<file path="config.mk">
export PLATFORM = asap7
export DESIGN_NAME = digit_scanner
export DESIGN_NICKNAME = d
export VERILOG_FILES = /design/src/rtl/digit_scanner.sv
export SDC_FILE = /design/constraint.sdc
export NUM_CORES = 1
export LEC_CHECK = 0
export BUFFER_PORTS_ARGS = -buffer_cell BUFx2_ASAP7_75t_R
export CAP_MARGIN = 20
export CORE_MARGIN = 1
export CORE_UTILIZATION = 54
export CORNER = BC
export CTS_CLUSTER_SIZE = 40
export DETAILED_ROUTE_END_ITERATION = 10
export PLACE_DENSITY_LB_ADDON = 0.15
export SLEW_MARGIN = 10
export SYNTH_ARGS = -nofsm -noshare
export SYNTH_HDL_FRONTEND = slang
export SYNTH_SLANG_ARGS = --single-unit
export TNS_END_PERCENT = 30
</file>
<file path="constraint.sdc">
# times in ps, capacitances in fF
create_clock -name CLK -period 240 [get_ports CLK]
set_input_delay 24 -clock CLK [delete_from_list [all_inputs] [get_ports CLK]]
set_output_delay 24 -clock CLK [all_outputs]
set_load 3 [all_outputs]
</file>
<file path="src/rtl/digit_scanner.sv">
// Time-multiplexed 4-slot display scanner: steps SEL_OUT through the slots with a
// blanking gap between them and swaps in new frames only at the frame wrap.
module digit_scanner #(
    parameter int unsigned PRESCALE     = 1000,
    parameter int unsigned BLANK_CYCLES = 16,
    parameter int unsigned DATA_W       = 4
) (
    input  logic                  CLK,
    input  logic                  RST_N,
    input  logic                  RUN,
    input  logic [4*DATA_W-1:0]   DATA_IN,
    input  logic                  DATA_VALID,
    output logic                  DATA_READY,
    output logic [1:0]            SEL_OUT,
    output logic [DATA_W-1:0]     DIGIT_OUT,
    output logic                  ENABLE_OUT,
    output logic                  FRAME_DONE
);

    localparam int unsigned CntMax = (PRESCALE > BLANK_CYCLES) ? PRESCALE : BLANK_CYCLES;
    localparam int unsigned CntW   = (CntMax > 1) ? $clog2(CntMax) : 1;
    localparam logic [CntW-1:0] ShowLast  = CntW'(PRESCALE - 1);
    localparam logic [CntW-1:0] BlankLast = CntW'(BLANK_CYCLES - 1);

    typedef enum logic [1:0] {StIdle, StShow, StBlank} state_e;

    state_e                state_q, state_d;
    logic [CntW-1:0]       cnt_q, cnt_d;
    logic [1:0]            sel_q, sel_d;
    logic [DATA_W-1:0]     digit_q, digit_d;
    logic                  enable_q, enable_d;
    logic                  frame_done_q, frame_done_d;
    logic                  ready_q, ready_d;
    logic [4*DATA_W-1:0]   display_q, display_d;
    logic [4*DATA_W-1:0]   pending_q, pending_d;
    logic                  pend_full_q, pend_full_d;
    logic                  accept;

    assign accept = DATA_VALID & ready_q;

    always_comb begin
        state_d      = state_q;
        cnt_d        = cnt_q;
        sel_d        = sel_q;
        enable_d     = 1'b0;
        frame_done_d = 1'b0;
        display_d    = display_q;
        pending_d    = pending_q;
        pend_full_d  = pend_full_q;

        unique case (state_q)
            StIdle: begin
                sel_d = 2'd0;
                cnt_d = '0;
                // Nothing is being scanned, so a new frame goes straight to the display
                // and supersedes anything still parked in pending.
                if (accept) begin
                    display_d   = DATA_IN;
                    pend_full_d = 1'b0;
                end
                if (RUN) begin
                    state_d  = StShow;
                    enable_d = 1'b1;
                end
            end
            StShow: begin
                if (accept) begin
                    pending_d   = DATA_IN;
                    pend_full_d = 1'b1;
                end
                if (cnt_q == ShowLast) begin
                    state_d = StBlank;
                    cnt_d   = '0;
                    sel_d   = sel_q + 2'd1;
                    if (sel_q == 2'd3) begin
                        frame_done_d = 1'b1;
                        // Ready is low while pending is full, so this never races accept.
                        if (pend_full_q) begin
                            display_d   = pending_q;
                            pend_full_d = 1'b0;
                        end
                    end
                end else begin
                    cnt_d    = cnt_q + CntW'(1);
                    enable_d = 1'b1;
                end
            end
            StBlank: begin
                if (accept) begin
                    pending_d   = DATA_IN;
                    pend_full_d = 1'b1;
                end
                if (cnt_q == BlankLast) begin
                    cnt_d = '0;
                    if (RUN) begin
                        state_d  = StShow;
                        enable_d = 1'b1;
                    end else begin
                        state_d = StIdle;
                        sel_d   = 2'd0;
                    end
                end else begin
                    cnt_d = cnt_q + CntW'(1);
                end
            end
            default: state_d = StIdle;
        endcase

        ready_d = (state_d == StIdle) ? 1'b1 : ~pend_full_d;
        digit_d = display_d[sel_d*DATA_W +: DATA_W];
    end

    always_ff @(posedge CLK) begin
        if (!RST_N) begin
            state_q      <= StIdle;
            cnt_q        <= '0;
            sel_q        <= 2'd0;
            digit_q      <= '0;
            enable_q     <= 1'b0;
            frame_done_q <= 1'b0;
            ready_q      <= 1'b0;
            display_q    <= '0;
            pending_q    <= '0;
            pend_full_q  <= 1'b0;
        end else begin
            state_q      <= state_d;
            cnt_q        <= cnt_d;
            sel_q        <= sel_d;
            digit_q      <= digit_d;
            enable_q     <= enable_d;
            frame_done_q <= frame_done_d;
            ready_q      <= ready_d;
            display_q    <= display_d;
            pending_q    <= pending_d;
            pend_full_q  <= pend_full_d;
        end
    end

    assign DATA_READY = ready_q;
    assign SEL_OUT    = sel_q;
    assign DIGIT_OUT  = digit_q;
    assign ENABLE_OUT = enable_q;
    assign FRAME_DONE = frame_done_q;

endmodule

</file>
<file path="asap7_excerpts/config.mk">
# From asap7/config.mk (excerpt)
# The design's config.mk overrides what is set with ?=.
export DONT_USE_CELLS          = *x1p*_ASAP7* *xp*_ASAP7*
export DONT_USE_CELLS          += SDF* ICG*
export IO_PLACER_H             ?= M4
export IO_PLACER_V             ?= M5
export PLACE_DENSITY ?= 0.60
export MIN_ROUTING_LAYER       ?= M2
export MIN_CLK_ROUTING_LAYER   ?= M4
export MAX_ROUTING_LAYER       ?= M7
</file>
<file path="asap7_excerpts/tech.lef">
# From asap7/lef/asap7_tech_1x_201209.lef (excerpt)
LAYER M1
  TYPE ROUTING ;
  DIRECTION VERTICAL ;
  PITCH 0.036 ;
  WIDTH 0.018 ;
END M1
LAYER M2
  TYPE ROUTING ;
  DIRECTION HORIZONTAL ;
  WIDTH 0.018 ;
  PITCH 0.045 0.036 ;
END M2
LAYER M3
  TYPE ROUTING ;
  DIRECTION VERTICAL ;
  PITCH 0.036 ;
  WIDTH 0.018 ;
END M3
LAYER M4
  TYPE ROUTING ;
  DIRECTION HORIZONTAL ;
  PITCH 0.048 ;
  WIDTH 0.024 ;
END M4
LAYER M5
  TYPE ROUTING ;
  DIRECTION VERTICAL ;
  PITCH 0.048 ;
  WIDTH 0.024 ;
END M5
LAYER M6
  TYPE ROUTING ;
  DIRECTION HORIZONTAL ;
  PITCH 0.064 ;
  WIDTH 0.032 ;
END M6
LAYER M7
  TYPE ROUTING ;
  DIRECTION VERTICAL ;
  PITCH 0.064 ;
  WIDTH 0.032 ;
  TYPE ROUTING ;
  DIRECTION VERTICAL ;
END M7
# From asap7/lef/asap7sc7p5t_28_R_1x_220121a.lef (excerpt)
SITE asap7sc7p5t
  CLASS CORE ;
  SIZE 0.054 BY 0.270 ;
END asap7sc7p5t
</file>
<file path="asap7_excerpts/setRC.tcl">
# From asap7/setRC.tcl (excerpt)
# Resistance in kohm and capacitance in fF, per um of wire. Final timing uses extracted values instead.
set_layer_rc -layer M2 -resistance 4.62311E-02 -capacitance 1.84542E-01
set_layer_rc -layer M3 -resistance 3.63251E-02 -capacitance 1.53955E-01
set_layer_rc -layer M4 -resistance 2.03083E-02 -capacitance 1.89434E-01
set_layer_rc -layer M5 -resistance 1.93005E-02 -capacitance 1.71593E-01
set_layer_rc -layer M6 -resistance 1.18619E-02 -capacitance 1.76146E-01
set_layer_rc -layer M7 -resistance 1.25311E-02 -capacitance 1.47030E-01
set_wire_rc -signal -resistance 3.23151E-02 -capacitance 1.73323E-01
set_wire_rc -clock -resistance 5.13971E-02 -capacitance 1.44549E-01
</file>
<file path="asap7_excerpts/cells.lib">
/* An excerpt, not the whole library; the values are those that the flow read. Cells: for some kinds
   of gate, the type with the most instances after synthesis of the first run. It also covers part
   of the worst setup path after layout of the first run. Some of that path's arcs have their delay
   table, with only the index points near the path's slews and loads. The other tables are samples,
   cut to their first index points. Units and nominal conditions, the same in each file, are given
   once. Everything else is left out. */
/* asap7/lib/NLDM/asap7sc7p5t_AO_RVT_FF_nldm_211120.lib.gz */
library (asap7sc7p5t_AO_RVT_FF_nldm_211120) {
  delay_model : table_lookup;
  capacitive_load_unit (1,ff);
  leakage_power_unit : "1pW";
  time_unit : "1ps";
  voltage_unit : "1V";
  nom_temperature : 0;
  nom_voltage : 0.77;
  operating_conditions (PVT_0P77V_0C) {
    process : 1;
    temperature : 0;
    voltage : 0.77;
  }
  lu_table_template (delay_template_7x7_x1) {
    variable_1 : input_net_transition;
    variable_2 : total_output_net_capacitance;
  }
  cell (AOI211x1_ASAP7_75t_R) {
    area : 0.17496;
    pin (Y) {
      direction : output;
      function : "(!A1 * !B * !C) + (!A2 * !B * !C)";
      timing () {
        related_pin : "A2";
        timing_sense : negative_unate;
        timing_type : combinational;
        cell_rise (delay_template_7x7_x1) {
          index_1 ("5, 10");
          index_2 ("1.44, 2.88, 5.76, 11.52");
          values ( \
            "12.2701, 17.7861, 28.6861, 50.4146", \
            "13.2441, 18.8018, 29.7402, 51.4834" \
          );
        }
      }
    }
    pin (A1) {
      direction : input;
      capacitance : 0.91577;
    }
    pin (A2) {
      direction : input;
      capacitance : 0.997;
    }
    pin (B) {
      direction : input;
      capacitance : 0.975073;
    }
    pin (C) {
      direction : input;
      capacitance : 1.05968;
    }
  }
}
/* asap7/lib/NLDM/asap7sc7p5t_INVBUF_RVT_FF_nldm_220122.lib.gz */
library (asap7sc7p5t_INVBUF_RVT_FF_nldm_211120) {
  lu_table_template (delay_template_7x7_x1) {
    variable_1 : input_net_transition;
    variable_2 : total_output_net_capacitance;
  }
  cell (BUFx6f_ASAP7_75t_R) {
    area : 0.1458;
    pin (Y) {
      direction : output;
      function : "A";
      timing () {
        related_pin : "A";
        timing_sense : positive_unate;
        timing_type : combinational;
        cell_fall (delay_template_7x7_x1) {
          index_1 ("20, 40");
          index_2 ("5.76, 11.52, 23.04");
          values ( \
            "18.0847, 20.795, 25.6444", \
            "22.59, 25.426, 30.38" \
          );
        }
      }
    }
    pin (A) {
      direction : input;
      capacitance : 1.33316;
    }
  }
  cell (INVx1_ASAP7_75t_R) {
    area : 0.04374;
    leakage_power () {
      value : 32.6162;
    }
    pin (Y) {
      direction : output;
      function : "!A";
    }
    pin (A) {
      direction : input;
      capacitance : 0.683716;
    }
  }
}
/* asap7/lib/NLDM/asap7sc7p5t_OA_RVT_FF_nldm_211120.lib.gz */
library (asap7sc7p5t_OA_RVT_FF_nldm_211120) {
  lu_table_template (delay_template_7x7_x1) {
    variable_1 : input_net_transition;
    variable_2 : total_output_net_capacitance;
  }
  cell (OA211x2_ASAP7_75t_R) {
    area : 0.11664;
    leakage_power () {
      value : 109.87;
    }
    pin (Y) {
      direction : output;
      function : "(A1 * B * C) + (A2 * B * C)";
    }
    pin (A1) {
      direction : input;
      capacitance : 0.541166;
    }
    pin (A2) {
      direction : input;
      capacitance : 0.570419;
    }
    pin (B) {
      direction : input;
      capacitance : 0.437017;
    }
    pin (C) {
      direction : input;
      capacitance : 0.447261;
    }
  }
  cell (OA21x2_ASAP7_75t_R) {
    area : 0.10206;
    pin (Y) {
      direction : output;
      function : "(A1 * B) + (A2 * B)";
      timing () {
        related_pin : "A2";
        timing_sense : positive_unate;
        timing_type : combinational;
        cell_fall (delay_template_7x7_x1) {
          index_1 ("20, 40");
          index_2 ("1.44, 2.88");
          values ( \
            "21.2878, 23.7336", \
            "25.9783, 28.526" \
          );
        }
      }
    }
    pin (A1) {
      direction : input;
      capacitance : 0.618357;
    }
    pin (A2) {
      direction : input;
      capacitance : 0.64849;
    }
    pin (B) {
      direction : input;
      capacitance : 0.636321;
    }
  }
}
/* asap7/lib/NLDM/asap7sc7p5t_SIMPLE_RVT_FF_nldm_211120.lib.gz */
library (asap7sc7p5t_SIMPLE_RVT_FF_nldm_250407) {
  lu_table_template (delay_template_7x7) {
    variable_1 : input_net_transition;
    variable_2 : total_output_net_capacitance;
  }
  cell (NAND2x1_ASAP7_75t_R) {
    area : 0.08748;
    cell_leakage_power : 73.0228;
    leakage_power () {
      value : 73.0228;
    }
    pin (Y) {
      direction : output;
      function : "(!A) + (!B)";
    }
    pin (A) {
      direction : input;
      capacitance : 1.07898;
    }
    pin (B) {
      direction : input;
      capacitance : 1.08055;
    }
  }
  cell (OR2x2_ASAP7_75t_R) {
    area : 0.08748;
    pin (Y) {
      direction : output;
      function : "(A) + (B)";
      timing () {
        related_pin : "B";
        timing_sense : positive_unate;
        timing_type : combinational;
        cell_fall (delay_template_7x7) {
          index_1 ("5, 10, 20");
          index_2 ("1.44, 2.88");
          values ( \
            "16.225, 18.6723", \
            "17.7157, 20.1673", \
            "20.7449, 23.1828" \
          );
        }
      }
    }
    pin (A) {
      direction : input;
      capacitance : 0.574119;
    }
    pin (B) {
      direction : input;
      capacitance : 0.572042;
    }
  }
  cell (OR3x1_ASAP7_75t_R) {
    area : 0.08748;
    pin (Y) {
      direction : output;
      function : "(A) + (B) + (C)";
      timing () {
        related_pin : "A";
        timing_sense : positive_unate;
        timing_type : combinational;
        cell_fall (delay_template_7x7) {
          index_1 ("10, 20");
          index_2 ("1.44, 2.88, 5.76");
          values ( \
            "21.7854, 26.045, 33.4353", \
            "24.6317, 28.8915, 36.2849" \
          );
        }
      }
    }
    pin (A) {
      direction : input;
      capacitance : 0.653695;
    }
    pin (B) {
      direction : input;
      capacitance : 0.613187;
    }
    pin (C) {
      direction : input;
      capacitance : 0.646268;
    }
  }
  cell (OR4x1_ASAP7_75t_R) {
    area : 0.10206;
    cell_leakage_power : 68.2901;
    leakage_power () {
      value : 68.2901;
    }
    pin (Y) {
      direction : output;
      function : "(A) + (B) + (C) + (D)";
    }
    pin (A) {
      direction : input;
      capacitance : 0.65693;
    }
    pin (B) {
      direction : input;
      capacitance : 0.613645;
    }
    pin (C) {
      direction : input;
      capacitance : 0.612334;
    }
    pin (D) {
      direction : input;
      capacitance : 0.630443;
    }
  }
}
/* asap7/lib/NLDM/asap7sc7p5t_SEQ_RVT_FF_nldm_220123.lib */
library (asap7sc7p5t_SEQ_RVT_FF_nldm_220123) {
  lu_table_template (delay_template_7x7) {
    variable_1 : input_net_transition;
    variable_2 : total_output_net_capacitance;
  }
  power_lut_template (passive_power_template_7x1) {
    variable_1 : input_transition_time;
  }
  cell (DFFHQNx1_ASAP7_75t_R) {
    area : 0.2916;
    leakage_power () {
      value : 150.698;
    }
    pin (QN) {
      direction : output;
      function : "IQN";
      timing () {
        related_pin : "CLK";
        timing_sense : non_unate;
        timing_type : rising_edge;
        cell_fall (delay_template_7x7) {
          index_1 ("20, 40");
          index_2 ("0.72, 1.44, 2.88, 5.76");
          values ( \
            "36.461, 40.0331, 45.8049, 54.6668", \
            "40.3932, 43.9543, 49.7248, 58.5865" \
          );
        }
      }
    }
    pin (CLK) {
      direction : input;
      capacitance : 0.52201;
      internal_power () {
        when : "(!D * !QN)";
        fall_power (passive_power_template_7x1) {
          index_1 ("5, 10, 20");
          values ( \
            "0.729938, 0.724046, 0.718802" \
          );
        }
      }
    }
    pin (D) {
      direction : input;
      capacitance : 0.62135;
    }
    ff (IQN,IQNN) {
      clocked_on : "CLK";
      next_state : "!D";
    }
  }
}
</file>
* Cells and area after synthesis of the first run, for the excerpt's cell types
Cells by type:
- DFFHQNx1 | count 54, total area 15.746 um^2
- INVx1 | count 47, total area 2.056 um^2
- OA211x2 | count 26, total area 3.033 um^2
- OA21x2 | count 25, total area 2.552 um^2
- NAND2x1 | count 24, total area 2.100 um^2
- OR4x1 | count 19, total area 1.939 um^2
- OR3x1 | count 13, total area 1.137 um^2
- OR2x2 | count 4, total area 0.350 um^2
- BUFx6f | count 3, total area 0.437 um^2
- AOI211x1 | count 2, total area 0.350 um^2
- other types (22) | count 115, total area 13.137 um^2
- all cells | count 332, total area 42.836 um^2

* Cell delays on the worst setup path of the routed design of the first run
Extracted parasitics: loads include the wires, and delays are computed at the effective capacitance, not at the whole load.
Start of the path: kind reg2reg, launch clock arrival 42.2 ps
Arcs:
- DFFHQNx1 | timing arc CLK->QN, edges rise->fall, input wire delay 0.0 ps, input transition 33.7 ps, fanout 2, output load 1.45 fF, arc delay 42.7 ps
- OR2x2 | timing arc B->Y, edges fall->fall, input wire delay 0.2 ps, input transition 17.5 ps, fanout 2, output load 1.25 fF, arc delay 19.6 ps
- OR5x1 | timing arc A->Y, edges fall->fall, input wire delay 0.1 ps, input transition 7.6 ps, fanout 4, output load 3.66 fF, arc delay 35.8 ps
- BUFx6f | timing arc A->Y, edges fall->fall, input wire delay 0.4 ps, input transition 27.6 ps, fanout 9, output load 9.92 fF, arc delay 21.0 ps
- OR3x1 | timing arc A->Y, edges fall->fall, input wire delay 1.3 ps, input transition 14.2 ps, fanout 4, output load 3.33 fF, arc delay 28.1 ps
- OA21x2 | timing arc A2->Y, edges fall->fall, input wire delay 0.6 ps, input transition 22.6 ps, fanout 1, output load 1.05 fF, arc delay 21.2 ps
- AOI211x1 | timing arc A2->Y, edges fall->rise, input wire delay 0.1 ps, input transition 7.3 ps, fanout 5, output load 4.21 fF, arc delay 23.0 ps
- AO33x2 | timing arc A1->Y, edges rise->rise, input wire delay 0.8 ps, input transition 44.7 ps, fanout 1, output load 0.70 fF, arc delay 30.9 ps
At the end point: arrival 267.9 ps, data required time 274.4 ps, path slack 6.4 ps

==> flow_metrics.env, run 1 <==
export IMPL_synth_flop_cell="DFFHQNx1"
export IMPL_ys_ff_latch=54
export IMPL_drc=0
export IMPL_gp_congestion=0.594
export IMPL_synth_commonest_cells="DFFHQNx1 (54), INVx1 (47), OA211x2 (26), OA21x2 (25), NAND2x1 (24)"
export IMPL_track_usage_pct=8.14
export IMPL_core_um2=76.5
export IMPL_htreeDepth=2
export IMPL_m3_length_um=376
export IMPL_crit_type="flop to flop"
export IMPL_grt_max_degree=33
export IMPL_swShare_pct=25.5
export IMPL_totalWireLength_um=794
export IMPL_syn_nets=352
export IMPL_p_per_area_nw_per_um2=13300
export IMPL_ant_nets=0
export IMPL_hold_class="input pin to flop"
export IMPL_dp_cells=423
export IMPL_clock_fmax_ghz=4.28
export IMPL_p_int_mw=0.484
export IMPL_period_minus_slack_ps=234
export IMPL_endpoint_kind="flop"
export IMPL_ys_types=32
export IMPL_dr_pass1_iters=2
export IMPL_avgSynthCellArea_um2=0.129
export IMPL_startpoint_type="flop"
export IMPL_p_leak_nw=32.5
export IMPL_ir_worst_vdd_uv=3770
export IMPL_whs_ps=1.10
export IMPL_diodes=0
export IMPL_wl_m2_um=344
export IMPL_clkPwrFrac_pct=27.5
export IMPL_grt_pass1_vias=2879
export IMPL_setup_viol=0
export IMPL_clockRootBuffer="BUFx2"
export IMPL_relSlewSlack_pct=75.3
export IMPL_clock_path_buffers=2
export IMPL_fin_crit_sh_pct=97.3
export IMPL_drv_cap=0
export IMPL_initialDrtViolationCount=77
export IMPL_cts_buffers=5
export IMPL_syn2layout_area_growth_pct=14.2
export IMPL_fin_skew_ps=6.10
export IMPL_grt_overflow_total=0
export IMPL_portBuffers=28
export IMPL_ys_seq_area_share_pct=36.8
export IMPL_crit_required_ps=274
export IMPL_die_h_um=10.9
export IMPL_fin_cells=447
export IMPL_clkLatencyLatePin_ps=44
export IMPL_worst_path_max_delay_cell="DFFHQNx1"
export IMPL_syn_area_um2=42.8
export IMPL_slew_viol_final=0
export IMPL_post_place_ws_ps=4.08
export IMPL_p_total_mw=0.650
export IMPL_boundaryPins=29
export IMPL_seq_power_share_pct=56.0
export IMPL_grt_pass1_wl_um=1300
export IMPL_synth_top_cell_area_share_pct=36.8
export IMPL_initial_core_util_pct=56.0
export IMPL_place_hpwl_um=571
export IMPL_switchingPower_mw=0.166
export IMPL_setup_ws_ps=6.42
export IMPL_critPathTopFamily="simple AND/OR/NAND/NOR gates"
export IMPL_status="complete, no violations"
export IMPL_wl_per_cell_um=1.78
export IMPL_yosys_warnings=1
export IMPL_cts_tree="built"
export IMPL_cts_sinks=54
export IMPL_vias=3122
export IMPL_ys_async_sr_fraction_pct=0
export IMPL_synth_most_common_cell="DFFHQNx1"
export IMPL_path_cells="OR2x2 -> OR5x1 -> BUFx6f -> OR3x1 -> OA21x2 -> AOI211x1 -> AO33x2"
export IMPL_critPathMaxStageDelay_ps=43
export IMPL_drive_gt1_share_pct=44.1
export IMPL_rows=32
export IMPL_critical_path_peak_fanout=9
export IMPL_route_m4_wl_um=56
export IMPL_nNetsFinal=402
export IMPL_die_w_um=10.9
export IMPL_die_area_um2=119
export IMPL_cp_arrival_ps=268
export IMPL_setup_tns_ps=0
export IMPL_yosys_top_cells_area="DFFHQNx1 (37%), OA211x2 (7.1%), OA21x2 (6.0%), NAND2x1 (4.9%), INVx1 (4.8%)"
export IMPL_avgViaCountPerCell=6.98
export IMPL_netlist_instances=332
export IMPL_rsz0062_at_grt="false"
export IMPL_tightest_slew_ps=79.0
export IMPL_hold_viol=0
export IMPL_comb_power_share_pct=16.4
export IMPL_synth_area_leader_cell="DFFHQNx1"
export IMPL_clkTransAtPathRegs_ps=36
export IMPL_path_buf_inv=1
state kept, by name, indices dropped and copies added (netlist names):
name,count
ENABLE_OUT,1
pend_full_q,1
FRAME_DONE,1
pending_q,16
SEL_OUT,2
DIGIT_OUT,4
cnt_q,10
DATA_READY,1
display_q,16
state_q,2
power by group through the flow:
stage                     clock network, mW  logic, mW  registers (mW)
after floorplan                           0     0.0816           0.376
after CTS                             0.180      0.104           0.364
after global routing                  0.189      0.111           0.365
after detailed placement                  0      0.100           0.377
after global placement                    0     0.0999           0.377
final                                 0.179      0.107           0.364
final timing paths:
check,startpoint,end,slack [ps],cells after the start
worst max register to register,cnt_q[6],DIGIT_OUT[1],6,7
worst min-delay path,DATA_IN[15],pending_q[15],1,2
worst max-delay path,cnt_q[6],DIGIT_OUT[1],6,7
worst min register to register,cnt_q[4],cnt_q[4],49,2
placed cells by master, fill, tap and decap left out, types with 4 or more instances in the layout:
master    count
AND2x2       19
AND3x1        7
AO211x2       8
AO21x1       15
AO22x1       15
AO33x2        4
BUFx2        49
BUFx3        20
BUFx6f        4
DFFHQNx1     54
INVx1        47
NAND2x1      24
OA211x2      26
OA21x2       25
OAI21x1       5
OR2x2         4
OR3x1        13
OR4x1        19
repair_timing:
item	in CTS	in global routing
endpoints found under the hold margin	10	5
gates resized for setup	0	1
setup endpoints to repair	0	4
hold buffers	10	5
setup buffers	0	1
cells by family (layout without fill, tap and decap cells):
family | Yosys count | in the layout | synth area share [%]
AOI/OAI and AO/OA | 104 | 104 | 30.0
and+or+nand+nor | 98 | 98 | 21.6
buffers and inverters | 72 | 123 | 10.1
DFF | 54 | 54 | 36.8
xor gates and xnor gates | 4 | 4 | 1.50
through the flow:
step,util (%),instance area [µm²]
4_1_cts,63.3,48.4
2_1_floorplan,-,43.0
3_3_place_gp,61.3,46.9
5_1_grt,63.9,48.9
3_5_place_dp,61.3,46.9
6_report,63.9,48.9
routing by layer:
metal / global-route usage [%] / part of all wire (%) / vias up
M7: 0 / 0 / -
M6: 0 / 0 / 0
M5: 1.98 / 2.1 / 0
M4: 1.97 / 7.1 / 19
M3: 15.9 / 47 / 156
M2: 19.6 / 43 / 1676
M1: - / - / 1271
layout make-up:
cell class              count  area (µm²)
multi-input cells         206        22.9
inverters                  48        2.11
well taps                  64        1.87
fillers                   413        27.6
clock buffers               8       0.787
repair buffers             67        5.47
flip-flops and latches     54        15.7
(Power assumes the default switching activity.)
==> run 2: changes to the inputs <==
CORE_UTILIZATION = 40   (was 54)
==> run 2 against run 1 <==
- sequential power is essentially flat
- fmax grew 0.92%
- global-route usage shrank 1.1 points
- die area grew 28%
- register-to-register slack gained 2 ps
- via count shrank 2.4%
- highest routed layer unchanged
==> flow_metrics.env, run 2 (same netlist as run 1, synthesis figures left out) <==
export IMPL_fin_cells=460
export IMPL_p_leak_nw=32.4
export IMPL_nNetsFinal=403
export IMPL_grt_overflow_total=0
export IMPL_drv_cap=0
export IMPL_worst_path_max_delay_cell="DFFHQNx1"
export IMPL_drive_gt1_share_pct=44.0
export IMPL_startpoint_type="flop"
export IMPL_layout_commonest_cell="DFFHQNx1"
export IMPL_path_buf_inv=1
export IMPL_crit_type="flop to flop"
export IMPL_hold_class="input pin to flop"
export IMPL_gp_congestion=0.560
export IMPL_critical_path_peak_fanout=20
export IMPL_slew_viol_final=0
export IMPL_rsz0062_at_grt="false"
export IMPL_cts_sinks=54
export IMPL_vias=3046
export IMPL_cp_common_cell="OR3x1"
export IMPL_cts_tree="built"
export IMPL_path_cells="OR2x2 -> OR3x1 -> BUFx6f -> OR4x1 -> OA211x2 -> OR3x1 -> AO33x2"
export IMPL_initialDrtViolationCount=85
export IMPL_final_cell_mix="DFFHQNx1 (54), BUFx2 (50), INVx1 (47), OA211x2 (26), OA21x2 (25)"
export IMPL_fin_skew_ps=5.68
export IMPL_dr_pass1_iters=3
export IMPL_initial_core_util_pct=40.5
export IMPL_drc=0
export IMPL_clkTransAtPathRegs_ps=36
export IMPL_clkLatencyLatePin_ps=45
export IMPL_dp_cells=436
export IMPL_fin_crit_sh_pct=96.4
export IMPL_totalWireLength_um=842
export IMPL_switchingPower_mw=0.166
export IMPL_grt_max_degree=33
export IMPL_die_w_um=12.3
export IMPL_diodes=0
export IMPL_period_minus_slack_ps=231
export IMPL_clockRootBuffer="BUFx2"
export IMPL_setup_viol=0
export IMPL_hold_viol=0
export IMPL_clkPwrFrac_pct=27.7
export IMPL_status="complete, no violations"
export IMPL_p_total_mw=0.650
export IMPL_htreeDepth=2
export IMPL_p_per_area_nw_per_um2=13200
export IMPL_tightest_slew_ps=79.7
export IMPL_setup_tns_ps=0
export IMPL_boundaryPins=29
export IMPL_relSlewSlack_pct=75.1
export IMPL_p_int_mw=0.483
export IMPL_critPathMaxStageDelay_ps=46
export IMPL_swShare_pct=25.6
export IMPL_seq_power_share_pct=56.0
export IMPL_die_h_um=12.3
export IMPL_grt_pass1_vias=2923
export IMPL_clock_fmax_ghz=4.32
export IMPL_critPathTopFamily="simple AND/OR/NAND/NOR gates"
export IMPL_endpoint_kind="flop"
export IMPL_cp_arrival_ps=275
export IMPL_wl_per_cell_um=1.83
export IMPL_avgViaCountPerCell=6.62
export IMPL_comb_power_share_pct=16.3
export IMPL_cts_buffers=5
export IMPL_top_regs="display_q: 16 flops, pending_q: 16 flops, cnt_q: 10 flops"
export IMPL_die_area_um2=152
export IMPL_rows=38
export IMPL_core_um2=106
export IMPL_setup_ws_ps=8.55
export IMPL_track_usage_pct=7.03
export IMPL_place_hpwl_um=602
export IMPL_grt_pass1_wl_um=1380
export IMPL_portBuffers=28
export IMPL_ir_worst_vdd_uv=4560
export IMPL_postCtsSetupBuffers=0
export IMPL_crit_required_ps=283
export IMPL_ant_nets=0
export IMPL_post_place_ws_ps=9.09
export IMPL_clock_path_buffers=2
export IMPL_syn2layout_area_growth_pct=15.1
run 2: repair_timing:
action	CTS	global route
setup endpoints to repair	0	3
resized for setup	0	0
hold buffers	15	1
hold endpoints to repair	15	1
run 2: power by group through the flow:
stage | logic [mW] | clock network [mW] | registers [mW]
after global placement | 0.100 | 0 | 0.377
after floorplan | 0.0816 | 0 | 0.376
final | 0.106 | 0.180 | 0.364
after global routing | 0.111 | 0.193 | 0.365
after detailed placement | 0.100 | 0 | 0.377
after CTS | 0.106 | 0.184 | 0.364
run 2: per-layer routing:
metal	part of all wire, %	track usage (%)	up-vias	wire length (µm)
M7	0	0	-	0
M6	0	0	0	0
M5	2.0	1.61	0	17
M4	6.4	2.17	15	54
M3	46	13.4	114	388
M2	45	17.2	1644	383
M1	-	-	1273	-
run 2: per-stage QoR:
step	util, %	hold slack [ps]	instance area [µm²]
6_report	46.6	8.52	49.3
5_1_grt	46.6	6.35	49.3
4_1_cts	46.5	0.497	49.2
3_5_place_dp	44.8	47.3	47.4
3_3_place_gp	44.8	47.4	47.4
2_1_floorplan	-	30.5	43.0
run 2: path summary, 6_finish.rpt:
| kind | depth (start not counted) | endpoint | startpoint | slack, ps |
|---|---|---|---|---|
| hold / removal | 3 | pending_q[0] | DATA_IN[0] | 9 |
| hold reg to reg | 2 | cnt_q[4] | cnt_q[4] | 49 |
| setup reg to reg | 7 | DIGIT_OUT[1] | cnt_q[1] | 9 |
| setup / recovery | 7 | DIGIT_OUT[1] | cnt_q[1] | 9 |
run 2: area by class of cell:
cell class              count  area [µm²]
multi-input cells         206        22.9
clock buffers               8       0.787
fillers                   552        56.5
well taps                  76        2.22
flip-flops and latches     54        15.7
repair buffers             68        5.54
inverters                  48        2.11
run 2: worst reg2reg max path, stage delays in order, from the launching register on:
cell and delay (ps):
DFFHQNx1 46, OR2x2 27, OR3x1 25, BUFx6f 19, OR4x1 34, OA211x2 29
OR3x1 21, AO33x2 30
